--- src/rtl/opti_sos_ctrl.sv ---
// Sample sequencer and double-buffered coefficient manager for one opti_sos biquad.
// Issues one sample at a time and waits for its result, with a watchdog on the section.
module opti_sos_ctrl #(
    parameter int          DW       = 24,
    parameter int          CW       = 24,
    parameter logic [CW-1:0] COEF_ONE = CW'(24'h400000),
    parameter int          TIMEOUT  = 64
) (
    input  logic          clk,
    input  logic          rst_n,
    input  logic [DW-1:0] s_data,
    input  logic          s_valid,
    output logic          s_ready,
    output logic [DW-1:0] m_data,
    output logic          m_valid,
    input  logic          m_ready,
    output logic [DW-1:0] sec_data_in,
    output logic          sec_valid_in,
    input  logic [DW-1:0] sec_data_out,
    input  logic          sec_valid_out,
    output logic [CW-1:0] sec_b0,
    output logic [CW-1:0] sec_b1,
    output logic [CW-1:0] sec_b2,
    output logic [CW-1:0] sec_a1,
    output logic [CW-1:0] sec_a2,
    input  logic          cfg_we,
    input  logic [2:0]    cfg_addr,
    input  logic [CW-1:0] cfg_wdata,
    input  logic          cfg_commit,
    output logic          cfg_pending,
    output logic          busy,
    output logic          timeout_err,
    input  logic          err_clr
);

    localparam int CNTW = $clog2(TIMEOUT) + 1;

    typedef enum logic [1:0] {
        IDLE,
        ISSUE,
        WAIT
    } state_t;

    state_t          state;
    state_t          state_nx;
    logic [CNTW-1:0] cnt;
    logic [CW-1:0]   shd_q [5];
    logic [CW-1:0]   act_q [5];

    logic accept;
    logic swap;
    logic resp;
    logic tmo;

    assign s_ready      = (state == IDLE) && !m_valid && !cfg_pending;
    assign accept       = s_valid && s_ready;
    assign swap         = (state == IDLE) && cfg_pending;
    assign resp         = (state == WAIT) && sec_valid_out;
    assign tmo          = (state == WAIT) && !sec_valid_out
                          && (cnt == CNTW'(TIMEOUT - 1));
    assign sec_valid_in = (state == ISSUE);
    assign busy         = (state != IDLE);

    assign sec_b0 = act_q[0];
    assign sec_b1 = act_q[1];
    assign sec_b2 = act_q[2];
    assign sec_a1 = act_q[3];
    assign sec_a2 = act_q[4];

    always_comb begin
        state_nx = state;
        unique case (state)
            IDLE:    if (accept) state_nx = ISSUE;
            ISSUE:   state_nx = WAIT;
            WAIT:    if (resp || tmo) state_nx = IDLE;
            default: state_nx = IDLE;
        endcase
    end

    always_ff @(posedge clk or negedge rst_n) begin
        if (!rst_n) begin
            state <= IDLE;
        end else begin
            state <= state_nx;
        end
    end

    // Watchdog counter saturates instead of wrapping
    always_ff @(posedge clk or negedge rst_n) begin
        if (!rst_n) begin
            cnt <= '0;
        end else if (state == ISSUE) begin
            cnt <= '0;
        end else if (state == WAIT && cnt != '1) begin
            cnt <= cnt + 1'b1;
        end
    end

    always_ff @(posedge clk or negedge rst_n) begin
        if (!rst_n) begin
            sec_data_in <= '0;
            m_data      <= '0;
            m_valid     <= 1'b0;
        end else begin
            if (accept) sec_data_in <= s_data;
            if (resp) begin
                m_data  <= sec_data_out;
                m_valid <= 1'b1;
            end else if (m_valid && m_ready) begin
                m_valid <= 1'b0;
            end
        end
    end

    always_ff @(posedge clk or negedge rst_n) begin
        if (!rst_n) begin
            timeout_err <= 1'b0;
        end else if (tmo) begin
            timeout_err <= 1'b1;
        end else if (err_clr) begin
            timeout_err <= 1'b0;
        end
    end

    // Active copies the pre-write shadow; a commit during the swap re-arms it
    always_ff @(posedge clk or negedge rst_n) begin
        if (!rst_n) begin
            for (int i = 0; i < 5; i++) begin
                shd_q[i] <= (i == 0) ? COEF_ONE : '0;
                act_q[i] <= (i == 0) ? COEF_ONE : '0;
            end
            cfg_pending <= 1'b0;
        end else begin
            for (int i = 0; i < 5; i++) begin
                if (cfg_we && cfg_addr == 3'(i)) shd_q[i] <= cfg_wdata;
                if (swap) act_q[i] <= shd_q[i];
            end
            if (swap) begin
                cfg_pending <= cfg_commit;
            end else if (cfg_commit) begin
                cfg_pending <= 1'b1;
            end
        end
    end

endmodule

--- config.mk ---
export PLATFORM = ihp-sg13g2
export DESIGN_NAME = opti_sos_ctrl
export DESIGN_NICKNAME = d
export VERILOG_FILES = /design/src/rtl/opti_sos_ctrl.sv
export SDC_FILE = /design/constraint.sdc
export NUM_CORES = 1
export LEC_CHECK = 0
export BUFFER_PORTS_ARGS = -buffer_cell sg13g2_buf_2
export CORE_MARGIN = 22
export CORE_UTILIZATION = 45
export CTS_CLUSTER_DIAMETER = 60
export CTS_CLUSTER_SIZE = 4
export DETAILED_ROUTE_END_ITERATION = 8
export PLACE_DENSITY = 0.76
export SYNTH_ARGS = -nofsm -noshare
export SYNTH_HDL_FRONTEND = slang
export SYNTH_SLANG_ARGS = --single-unit
--- constraint.sdc ---
create_clock -name clk -period 1.2 [get_ports clk]
set_input_delay 0.06 -clock clk [delete_from_list [all_inputs] [get_ports clk]]
set_output_delay 0.06 -clock clk [all_outputs]
set_load 0.03 [all_outputs]
* Word level (Yosys, flattened, before mapping)
Index checks and enable logic that the tools add are counted.
Cells by class: add/sub/neg operators 1, equality and inequality tests 10, multiplexer cells 11, reduce and logical (&&, ||, !) cells 26
Operator list (count):
- 1-bit logical AND | 14
- 7-bit two-way mux | 2
- 2-bit nonzero test | 5
- 7-bit by 1-bit adder with 7-bit output (second input constant) | 1
- 7-bit by 6-bit == test with 1-bit output (second input constant) | 1
- 7-bit != test (second input constant) | 1
- 3-bit by 2-bit == test with 1-bit output (second input constant) | 2
- 1-bit two-way mux | 6
- 2-bit case mux with 3 select lines | 1
- 2-bit two-way mux | 2
- 3-bit by 1-bit == test with 1-bit output (second input constant) | 1
- 3-bit == test (second input constant) | 1
- 1-bit logical NOT | 3
- 3-bit logical NOT | 1
- 2-bit by 1-bit == test with 1-bit output (second input constant) | 1
- 2-bit == test (second input constant) | 1
- 2-bit logical NOT | 1
- 2-bit by 1-bit != test with 1-bit output (second input constant) | 1
- 2-bit != test (second input constant) | 1
- 2-bit AND reduction | 1
- 1-bit logical OR | 1
Storage, ports and cells: register bits 300, output and inout port bits 174

* Depth between registers and ports, before layout
Gate-level depths: netlist of run 1.
depth after elaboration 6, mapped depth 7

* Least setup slack after synthesis of run 1
No wires, ideal clock.
kind flip-flop to flip-flop, from register cfg_pending, to register sec_data_in[10], library setup time 0.119 ns, arrival time 1.007 ns, slack 0.074 ns, cell stages (with the launch flop) 6, buffers on the path 2, period minus slack after synthesis 1.126 ns, path through dfrbpq_1 -> nor4_2 -> nand2_2 -> buf_8 -> buf_16 -> mux2_1
Between the ends: word-level cells in the longest chain between the ends 3
Ends and longest elaborated chain:
- start, declared | line 30 | output logic cfg_pending,
- start signal, assigned | line 139 | cfg_pending <= cfg_commit;
- 1-bit logical NOT | line 55 | assign s_ready = (state == IDLE) && !m_valid && !cfg_pending;
- 1-bit logical AND | line 55
- via s_ready | line 13 | output logic s_ready,
- 1-bit logical AND | line 56 | assign accept = s_valid && s_ready;
- end signal, assigned | line 105 | if (accept) sec_data_in <= s_data;
- end, declared | line 17 | output logic [DW-1:0] sec_data_in,
The timed path passes the listed nets, and every way through them passes these cells. A chain may end at the register's enable or synchronous reset.

* Worst setup path in the final report of run 1
from register cnt[1], to register timeout_err
Between the ends: word-level cells in the longest chain between the ends 3, elaborated cells on any way between the ends 4, those cells by class eq/ne: 1; mux: 1; reduce/logical: 2
Ends and longest elaborated chain:
- start, declared | line 46 | logic [CNTW-1:0] cnt;
- start signal, assigned | line 95 | cnt <= cnt + 1'b1;
- 7-bit by 6-bit == test with 1-bit output * | line 60 | && (cnt == CNTW'(TIMEOUT - 1));
- 1-bit logical AND * | line 60
- 1-bit two-way mux / 2-bit nonzero test (equally long branches)
- end signal, assigned | line 117 | timeout_err <= 1'b0;
- end signal, assigned | line 119 | timeout_err <= 1'b1;
- end signal, assigned | line 121 | timeout_err <= 1'b0;
- end, declared | line 32 | output logic timeout_err,
Mark *: on every way between the ends. The rest lies on a longest branch, timed or not.

==> results.cfg, run 1 <==
[outcome]
run_status = finished with violations
failing_checks = fanout limit

[synth]
postSynthNetCount = 771
ys_warn_count = 1
synth_cell_types = 28
syn_area_um2 = 21400
synth.ff_latch_count = 300
synth.avg_cell_area_um2 = 31.1
synth_cells = 688
seq_total_area_yosys = 0.688

[floorplanning]
dieWidth_um = 262
floorplan.initialDensity = 0.456
floorplan.core_area_um2 = 46800
die_h_um = 262
floorplan.die_area_um2 = 68600
num_rows = 57
pin_count = 257
tapcell.inserted = 0

[sta]
drv_fanout = 1
final-hold-violation-count = 0
slew-limit-headroom = 0.880
hold_ws_ps = 53.1
portion_of_the_clock_cycle_consumed_by_the_worst_path_in_the_final_layout = 0.955
final.setup_skew_ps = 8.82
layout_min_cycle_time_ps = 1150
report.final.slew_viol_count = 0
setup_ws_ps = 54.6
worst_pin_slew_ps = 300
maxClockFrequency_ghz = 0.873
finalSetupViolations = 0
setup-tns-final_ps = 0

[worst_setup_path]
worstSetupStartpoint = cnt[1]
critPathLaunchType = register
worstReg2RegStart = cnt[1]
arrival_ps = 1410
critical_path_start_end_classification = reg2reg
critical_path_required_ps = 1470
slowest_cell_delay_on_critical_path_ps = 370
crit_path_end_kind = register
cp_cell_sequence = nand4_1 > or2_1 > o21ai_1 > dlygate4sd3_1
maximum_fanout_along_the_worst_path = 5
timing.critical_path.slowest_stage_cell = dlygate4sd3_1

[route]
metal3WireLength_um = 17600
ant_nets = 0
metal2Wirelength_um = 25900
drc = 0
drt_pre_antenna_iters = 4
totalWireLength_um = 44200
via_per_inst = 6.04
detailroute.wirelength.metal4_um = 625
routed-via-count = 7292
drt_iter0_drc = 339
wl_per_cell_um = 36.6

[cts]
cts_sinks = 300
master_cell_of_the_clock_root_buffer = buf_8
source_to_sink_clock_delay_at_the_later_pin_of_the_worst_skew_pair_ps = 390
clkSlewWorstSetupHoldPaths_ps = 20
cts_buffers = 93
h-tree-depth = 4
cts_tree = built
cts-root-to-sink-buffers = 3

[place]
port-buffer-count = 256
place.gp.congestion = 0.543
place_hpwl_um = 31000
place_worst_setup_slack_ps = 80.4

[grt]
grt_max_degree = 17
antenna_violations_before_repair = 0
grt_pass1_vias = 8030
grt_first_pass_wirelength_um = 64900
grt_overflow_total = 0
grt_util_all_layers = 0.0837

[pwr]
leakagePower_nw = 1410
vdd_drop_max_v = 0.0167
power_density_nw_per_um2 = 1530

[layout]
most_used_cells_in_the_layout_excluding_fill_and_tap_cells = dfrbpq_1, buf_2, mux2_1, buf_16, dlygate4sd3_1
fraction_of_final_layout_cells_with_drive_strength_greater_than_1 = 0.354
n_fill_cell = 1979
regArea_um2 = 14700
antenna-diode-count = 0
design.final.nets = 1286
multi_input_comb_area_um2 = 5800
area.growth.synth_to_final_pct = 39.1

[worst_hold_path]
hp-start = cfg_addr[1]
worstHoldPathType = in2reg

[flow_run]
cap_viol_max_count = 0
-- final timing paths --
kind                                     to  slack (ps)  cells past startpoint
min in group asynchronous        shd_q[105]         330                      3
max in group asynchronous         shd_q[85]         400                      4
worst min register to register   sec_b2[22]         310                      1
worst max register to register  timeout_err          50                      4
worst min-delay path              shd_q[75]          50                      4
worst max-delay path            timeout_err          50                      4
-- timing repair --
action,CTS,global route
gates resized for setup,0,9
endpoints found under the hold margin,174,0
setup endpoints to repair,0,8
hold buffers,79,0
setup buffers,0,5
-- metal layers --
metal	up-vias	global-route usage	part of all wire
Metal5	-	0	0
Metal4	0	0.000254	0.014
Metal3	99	0.121	0.40
Metal2	3459	0.225	0.59
Metal1	3734	-	-
-- area by class of cell --
type | count | area share
inverters | 10 | 0.00189
flip-flops and latches | 300 | 0.495
multi-input cells | 342 | 0.195
clock buffers | 97 | 0.147
repair buffers | 456 | 0.160
clock inverters | 2 | 0.000488
-- per-stage QoR --
stage               power (mW)  utilization  instance area, µm²  std cells
floorplan                 26.3            -               21400        688
global placement          29.6        0.512               24000       1024
detailed placement        29.8        0.512               24000       1024
CTS                       45.7        0.633               29700       1202
global route              47.0        0.634               29700       1207
finish                    45.6        0.634               29700       1207
-- worst max-delay path: cells and delay by family (launching register included) --
| family | cells | cell delay [ps] |
|---|---|---|
| DFF | 1 | 200 |
| buffers and inverters | 1 | 370 |
| and+or+nand+nor | 2 | 380 |
| AOI/OAI and AO/OA | 1 | 80 |
-- report_power, final --
| part | internal, mW | switching, mW |
|---|---|---|
| Combinational | 4.63 | 5.16 |
| Sequential | 18.6 | 1.49 |
| Clock | 11.6 | 4.05 |
| Total | 34.9 | 10.7 |
-- cells by family after synthesis --
| group | count (synthesis) | synth area share |
|---|---|---|
| DFF | 300 | 0.688 |
| muxes | 290 | 0.246 |
| buffers and inverters | 46 | 0.0409 |
| and+or+nand+nor | 37 | 0.0181 |
| AOI/OAI and AO/OA | 15 | 0.00679 |
-- synthesized netlist by cell type --
cell type    n  area, µm²
dfrbpq_1   300      14700
mux2_1     290       5260
buf_8       23        543
o21ai_1     10       90.7
inv_1        9       49.0
buf_2        7       63.5
and2_1       5       45.4
buf_16       4        181
nand2b_1     4       36.3
nand3b_1     4       50.8
a22oi_1      3       32.5
nand3_1      3       27.2
nand4_1      3       32.7
or2_1        3       27.2
and3_1       2       25.4
buf_4        2       29.0
nand2_1      2       14.5
nand2_2      2       21.8
nor2_1       2       14.5
nor2_2       2       21.8
a21o_1       1       12.7
a21oi_1      1       9.07
and4_1       1       14.5
inv_2        1       7.26
nor2b_1      1       9.07
nor2b_2      1       12.7
nor4_1       1       10.9
nor4_2       1       21.8
-- flip-flops by register name, indices dropped and copies added, names as in the netlist --
signal / flops
shd_q: 120
m_data: 24
sec_a1: 24
sec_a2: 24
sec_b0: 24
sec_b1: 24
sec_b2: 24
sec_data_in: 24
cnt: 7
state: 2
cfg_pending: 1
m_valid: 1
timeout_err: 1
Power figures use the tool's default switching activity.
==> inputs of run 2 (changes only) <==
- CAP_MARGIN: default -> 40
- CORE_UTILIZATION: 45 -> 50
- PLACE_DENSITY: 0.76 -> 0.83
==> run 2 against run 1 <==
  * The run still ends with fanout limit unresolved
  * Non-clock buffer count fell by 1
  * Combinational power grew 1%
  * Clock power hardly changed
  * Die area decreased by 8.4%
  * Global-route usage is 1.0 points higher
  * Maximum frequency increased by 3.7%
  * Critical endpoint is now sec_a1[18]
  * Largest cell class unchanged
  * Highest routed layer unchanged
==> results.cfg, run 2 (synthesis results as in run 1) <==
[grt]
grt_overflow_total = 0
grt_max_degree = 17
antenna_violations_before_repair = 0
grt_util_all_layers = 0.0937
grt_pass1_vias = 8083
grt_first_pass_wirelength_um = 65600

[cts]
master_cell_of_the_clock_root_buffer = buf_8
clkSlewWorstSetupHoldPaths_ps = 20
cts_sinks = 300
h-tree-depth = 4
source_to_sink_clock_delay_at_the_later_pin_of_the_worst_skew_pair_ps = 400
cts_tree = built
cts-root-to-sink-buffers = 3
cts_buffers = 92

[layout]
fraction_of_final_layout_cells_with_drive_strength_greater_than_1 = 0.352
area.growth.synth_to_final_pct = 39.1
final_common_cell = dfrbpq_1
regArea_um2 = 14700
antenna-diode-count = 0
n_fill_cell = 1521
largest-register = shd_q
multi_input_comb_area_um2 = 5790
most_used_cells_in_the_layout_excluding_fill_and_tap_cells = dfrbpq_1, buf_2, mux2_1, buf_16, dlygate4sd3_1
number_of_flip_flops_under_the_largest_register_name = 120
design.final.nets = 1284

[route]
drt_pre_antenna_iters = 4
ant_nets = 0
drc = 0
drt_iter0_drc = 350
wl_per_cell_um = 37.5
via_per_inst = 6.18
routed-via-count = 7436
totalWireLength_um = 45200

[pwr]
power_switching_mw = 10.8
power_density_nw_per_um2 = 1540
sequentialPowerShare = 0.441
share_clk_of_total_power = 0.343
vdd_drop_max_v = 0.0144
power.switching_fraction = 0.237
p_int_mw = 35.0
leakagePower_nw = 1130
power.share.combinational = 0.217

[worst_setup_path]
maximum_fanout_along_the_worst_path = 8
slowest_cell_delay_on_critical_path_ps = 230
worst_reg2reg_endpoint = sec_a1[18]
arrival_ps = 1370
critical_path_required_ps = 1460
worstReg2RegStart = state[1]
critical-path-top-delay-family = buffers and inverters
critical_path_start_end_classification = reg2reg
regToRegSetupSlack_ps = 100
timing.critical_path.slowest_stage_cell = dfrbpq_1
worst_r2r_path_depth = 5
crit_path_end_kind = register
cp_cell_sequence = nand3b_1 > buf_4 > buf_8 > buf_1 > mux2_1
timing.critical_path.buf_inv = 3
critPathLaunchType = register

[floorplanning]
floorplan.die_area_um2 = 62900
pin_count = 257
die_h_um = 251
dieWidth_um = 251
num_rows = 54
tapcell.inserted = 0
floorplan.initialDensity = 0.507
floorplan.core_area_um2 = 42100

[sta]
finalSetupViolations = 0
maxClockFrequency_ghz = 0.905
drv_fanout = 1
report.final.slew_viol_count = 0
worst_pin_slew_ps = 294
layout_min_cycle_time_ps = 1100
final-hold-violation-count = 0
portion_of_the_clock_cycle_consumed_by_the_worst_path_in_the_final_layout = 0.920
rsz_0062_raised_after_global_routing = false
final.setup_skew_ps = 20.2
slew-limit-headroom = 0.883
hold_ws_ps = 26.1
setup-tns-final_ps = 0

[flow_run]
cap_viol_max_count = 0

[worst_hold_path]
hp-start = cfg_addr[1]
hold_path_depth = 3
worstHoldPathType = in2reg
hold_end = shd_q[77]

[place]
place_hpwl_um = 29800
port-buffer-count = 256
place.gp.congestion = 0.524

[outcome]
failing_checks = fanout limit
run_status = finished with violations
## run 2: cell types whose count changed in the layout (fill, tap and decap cells not counted), sizes merged
cell,before,now
dlygate4sd3,79,78
inv,12,10
## run 2: routing by layer
| metal | global-route usage | routed length (µm) |
|---|---|---|
| Metal2 | 0.256 | 26000 |
| Metal4 | 0.00218 | 1450 |
| Metal3 | 0.131 | 17700 |
| Metal5 | 0 | 0 |
## run 2: repair_timing
item,CTS,global route
endpoints found under the hold margin,173,0
gates resized for setup,0,2
hold buffers,78,0
endpoints found under the setup margin,0,62
setup buffers,0,2
## run 2: worst register-to-register path, stage delays in order (launching register included)
cell and delay [ps]:
dfrbpq_1 230, nand3b_1 100, buf_4 110, buf_8 90
buf_1 220, mux2_1 220
## run 2: worst max path at each step
stage	from	cells after the start	slack [ps]	to
after global routing	state[1]	2	5	s_ready
after CTS	state[0]	6	50	sec_a2[12]
after global placement	state[0]	6	110	sec_a1[12]
after detailed placement	state[0]	6	100	sec_a2[7]
after floorplan	cfg_pending	5	70	sec_data_in[10]
final	state[1]	5	100	sec_a1[18]
## run 2: layout make-up
class	count	area share
Multi-Input combinational cell	342	0.195
Sequential cell	300	0.494
Timing Repair Buffer	455	0.161
Clock buffer	97	0.147
Inverter	10	0.00189
## run 2: power by group through the flow
stage,sequential [mW],clock (mW),combinational (mW)
after global placement,20.1,0,9.46
final,20.2,15.7,9.92
after detailed placement,20.1,0,9.62
after floorplan,22.2,0,4.06
after CTS,20.1,15.7,9.89
after global routing,20.5,16.2,10.5
## run 2: through the flow
stage	std cells	instance area, µm²	setup slack [ps]	util	total power [mW]
2_1_floorplan	688	21400	73.8	-	26.3
3_3_place_gp	1027	24000	111	0.571	29.5
3_5_place_dp	1027	24000	96.0	0.571	29.8
4_1_cts	1202	29700	50.1	0.705	45.7
5_1_grt	1204	29700	5.32	0.706	47.2
6_report	1204	29700	95.5	0.706	45.8
==> inputs of run 3 (changes only) <==
--- a/config.mk
+++ b/config.mk
@@ -7,2 +7,3 @@
 export LEC_CHECK = 0
+export ABC_CLOCK_PERIOD_IN_PS = 1200
 export BUFFER_PORTS_ARGS = -buffer_cell sg13g2_buf_2
@@ -15,2 +16,3 @@
 export PLACE_DENSITY = 0.83
+export SLEW_MARGIN = 0
 export SYNTH_ARGS = -nofsm -noshare
--- a/constraint.sdc
+++ b/constraint.sdc
@@ -3,2 +3,2 @@
 set_output_delay 0.06 -clock clk [all_outputs]
-set_load 0.03 [all_outputs]
+set_load 0.1 [all_outputs]
==> run 3 against run 2 <==
  * The flow still finishes with violations (fanout limit)
  * Register-to-register slack about the same
  * Critical path depth down 2
  * Combinational power up 70%
  * Count of clock-buffer cells in the layout up 7
  * Cell count up 0.91%
  * Largest power group unchanged
  * Sequential share of layout area down 0.087 points
==> results.cfg, run 3 (synthesis results as in run 1) <==
[layout]
antenna-diode-count = 0
largest-register = shd_q
stdcell_area_um2 = 29800
most_used_cells_in_the_layout_excluding_fill_and_tap_cells = dfrbpq_1, mux2_1, buf_2, buf_16, dlygate4sd3_1
finish.cell_count_without_fillers = 1215
design.final.nets = 1285
util_after_layout = 0.707
final_common_cell = dfrbpq_1
number_of_flip_flops_under_the_largest_register_name = 120
area.growth.synth_to_final_pct = 39.4
fraction_of_final_layout_cells_with_drive_strength_greater_than_1 = 0.347

[place]
port-buffer-count = 256
post_dp_cell_area_um2 = 24000
place_hpwl_um = 30100
place.gp.congestion = 0.578
post-place-cells = 1028
place_worst_setup_slack_ps = 27.3

[sta]
layout_min_cycle_time_ps = 1130
final-hold-violation-count = 0
rsz_0062_raised_after_global_routing = false
hold_ws_ps = 44.6
drv_fanout = 1
setup_ws_ps = 74.1
slew-limit-headroom = 0.898
maxClockFrequency_ghz = 0.888
portion_of_the_clock_cycle_consumed_by_the_worst_path_in_the_final_layout = 0.938
worst_pin_slew_ps = 256
setup-tns-final_ps = 0
final.setup_skew_ps = 7.27
finalSetupViolations = 0
report.final.slew_viol_count = 0

[grt]
grt_max_degree = 17
antenna_violations_before_repair = 0
grt_overflow_total = 0
grt_util_all_layers = 0.0948
grt_first_pass_wirelength_um = 66700
grt_pass1_vias = 8222

[worst_setup_path]
critical_path_required_ps = 1140
worstReg2RegStart = state[1]
arrival_ps = 1070
critPathLaunchType = register
crit_path_end_kind = primary output
worstSetupStartpoint = state[0]
critical_path_start_end_classification = reg2out
maximum_fanout_along_the_worst_path = 5

[cts]
cts_sinks = 300
cts_buffers = 93
h-tree-depth = 4
cts_tree = built
source_to_sink_clock_delay_at_the_later_pin_of_the_worst_skew_pair_ps = 390
cts-root-to-sink-buffers = 3
master_cell_of_the_clock_root_buffer = buf_8
clkSlewWorstSetupHoldPaths_ps = 20

[pwr]
power_density_nw_per_um2 = 1780
power_consumption_mw = 53.0
sequentialPowerShare = 0.382
share_clk_of_total_power = 0.299
leakagePower_nw = 1130
vdd_drop_max_v = 0.0189
power.switching_fraction = 0.340
p_int_mw = 35.0
power.share.combinational = 0.319
power_switching_mw = 18.0

[route]
detailroute.wirelength.metal4_um = 879
metal2Wirelength_um = 26100
drt_iter0_drc = 403
drt_pre_antenna_iters = 4
routed-via-count = 7448
drc = 0
totalWireLength_um = 45600
metal3WireLength_um = 18700
ant_nets = 0
via_per_inst = 6.13
wl_per_cell_um = 37.6

[floorplanning]
pin_count = 257
floorplan.die_area_um2 = 62900
floorplan.core_area_um2 = 42100
die_h_um = 251
tapcell.inserted = 0
dieWidth_um = 251
num_rows = 54
floorplan.initialDensity = 0.507

[worst_hold_path]
worstHoldPathType = in2reg
hp-start = cfg_addr[1]

[flow_run]
cap_viol_max_count = 0

[outcome]
run_status = finished with violations
failing_checks = fanout limit
run 3: cell types whose count changed in the layout (fill, tap and decap cells not counted):
cell and delta:
buf_1 +11, buf_2 -7, buf_4 +6, buf_8 -3, dfrbpq_1 -1, dfrbpq_2 +1, inv_1 +4
run 3: repair_timing:
item                                   4_1_cts  5_1_grt
setup buffers                                1        0
setup endpoints to repair                    1       17
hold buffers                                78        0
gates cloned                                 0        0
gates resized for setup                      1        4
endpoints found under the hold margin      174        0
run 3: final cells by class:
type	instances	area, µm²
clock buffer	104	4430
sequential	300	14700
timing repair buffer	455	4780
fill	1502	12300
inverter	10	56.2
multi-input combinational	342	5790
clock inverter	4	21.8
run 3: path summary, 6_finish.rpt:
| kind | to | slack [ps] | cells after the start |
|---|---|---|---|
| setup / recovery | busy | 70 | 3 |
| hold / removal | shd_q[76] | 40 | 4 |
| setup reg to reg | sec_data_in[19] | 110 | 4 |
| min in group asynchronous | sec_data_in[12] | 370 | 2 |
| max in group asynchronous | sec_a2[13] | 150 | 6 |
| hold reg to reg | timeout_err | 300 | 2 |
run 3: power by group through the flow:
stage	Clock, mW	Combinational (mW)	Sequential [mW]
floorplan	0	4.23	29.2
global placement	0	16.4	20.1
detailed placement	0	16.6	20.2
CTS	15.8	16.9	20.2
global route	16.4	17.4	20.5
finish	15.8	16.9	20.2
run 3: routing by layer:
layer   global-route usage  part of all wire
Metal2               0.250              0.57
Metal5                   0                 0
Metal3               0.139              0.41
Metal4             0.00303             0.019
run 3: critical path, stage by stage (launching register included):
cell,delay [ps]
dfrbpq_1,210
buf_1,150
or2_1,110
buf_2,220
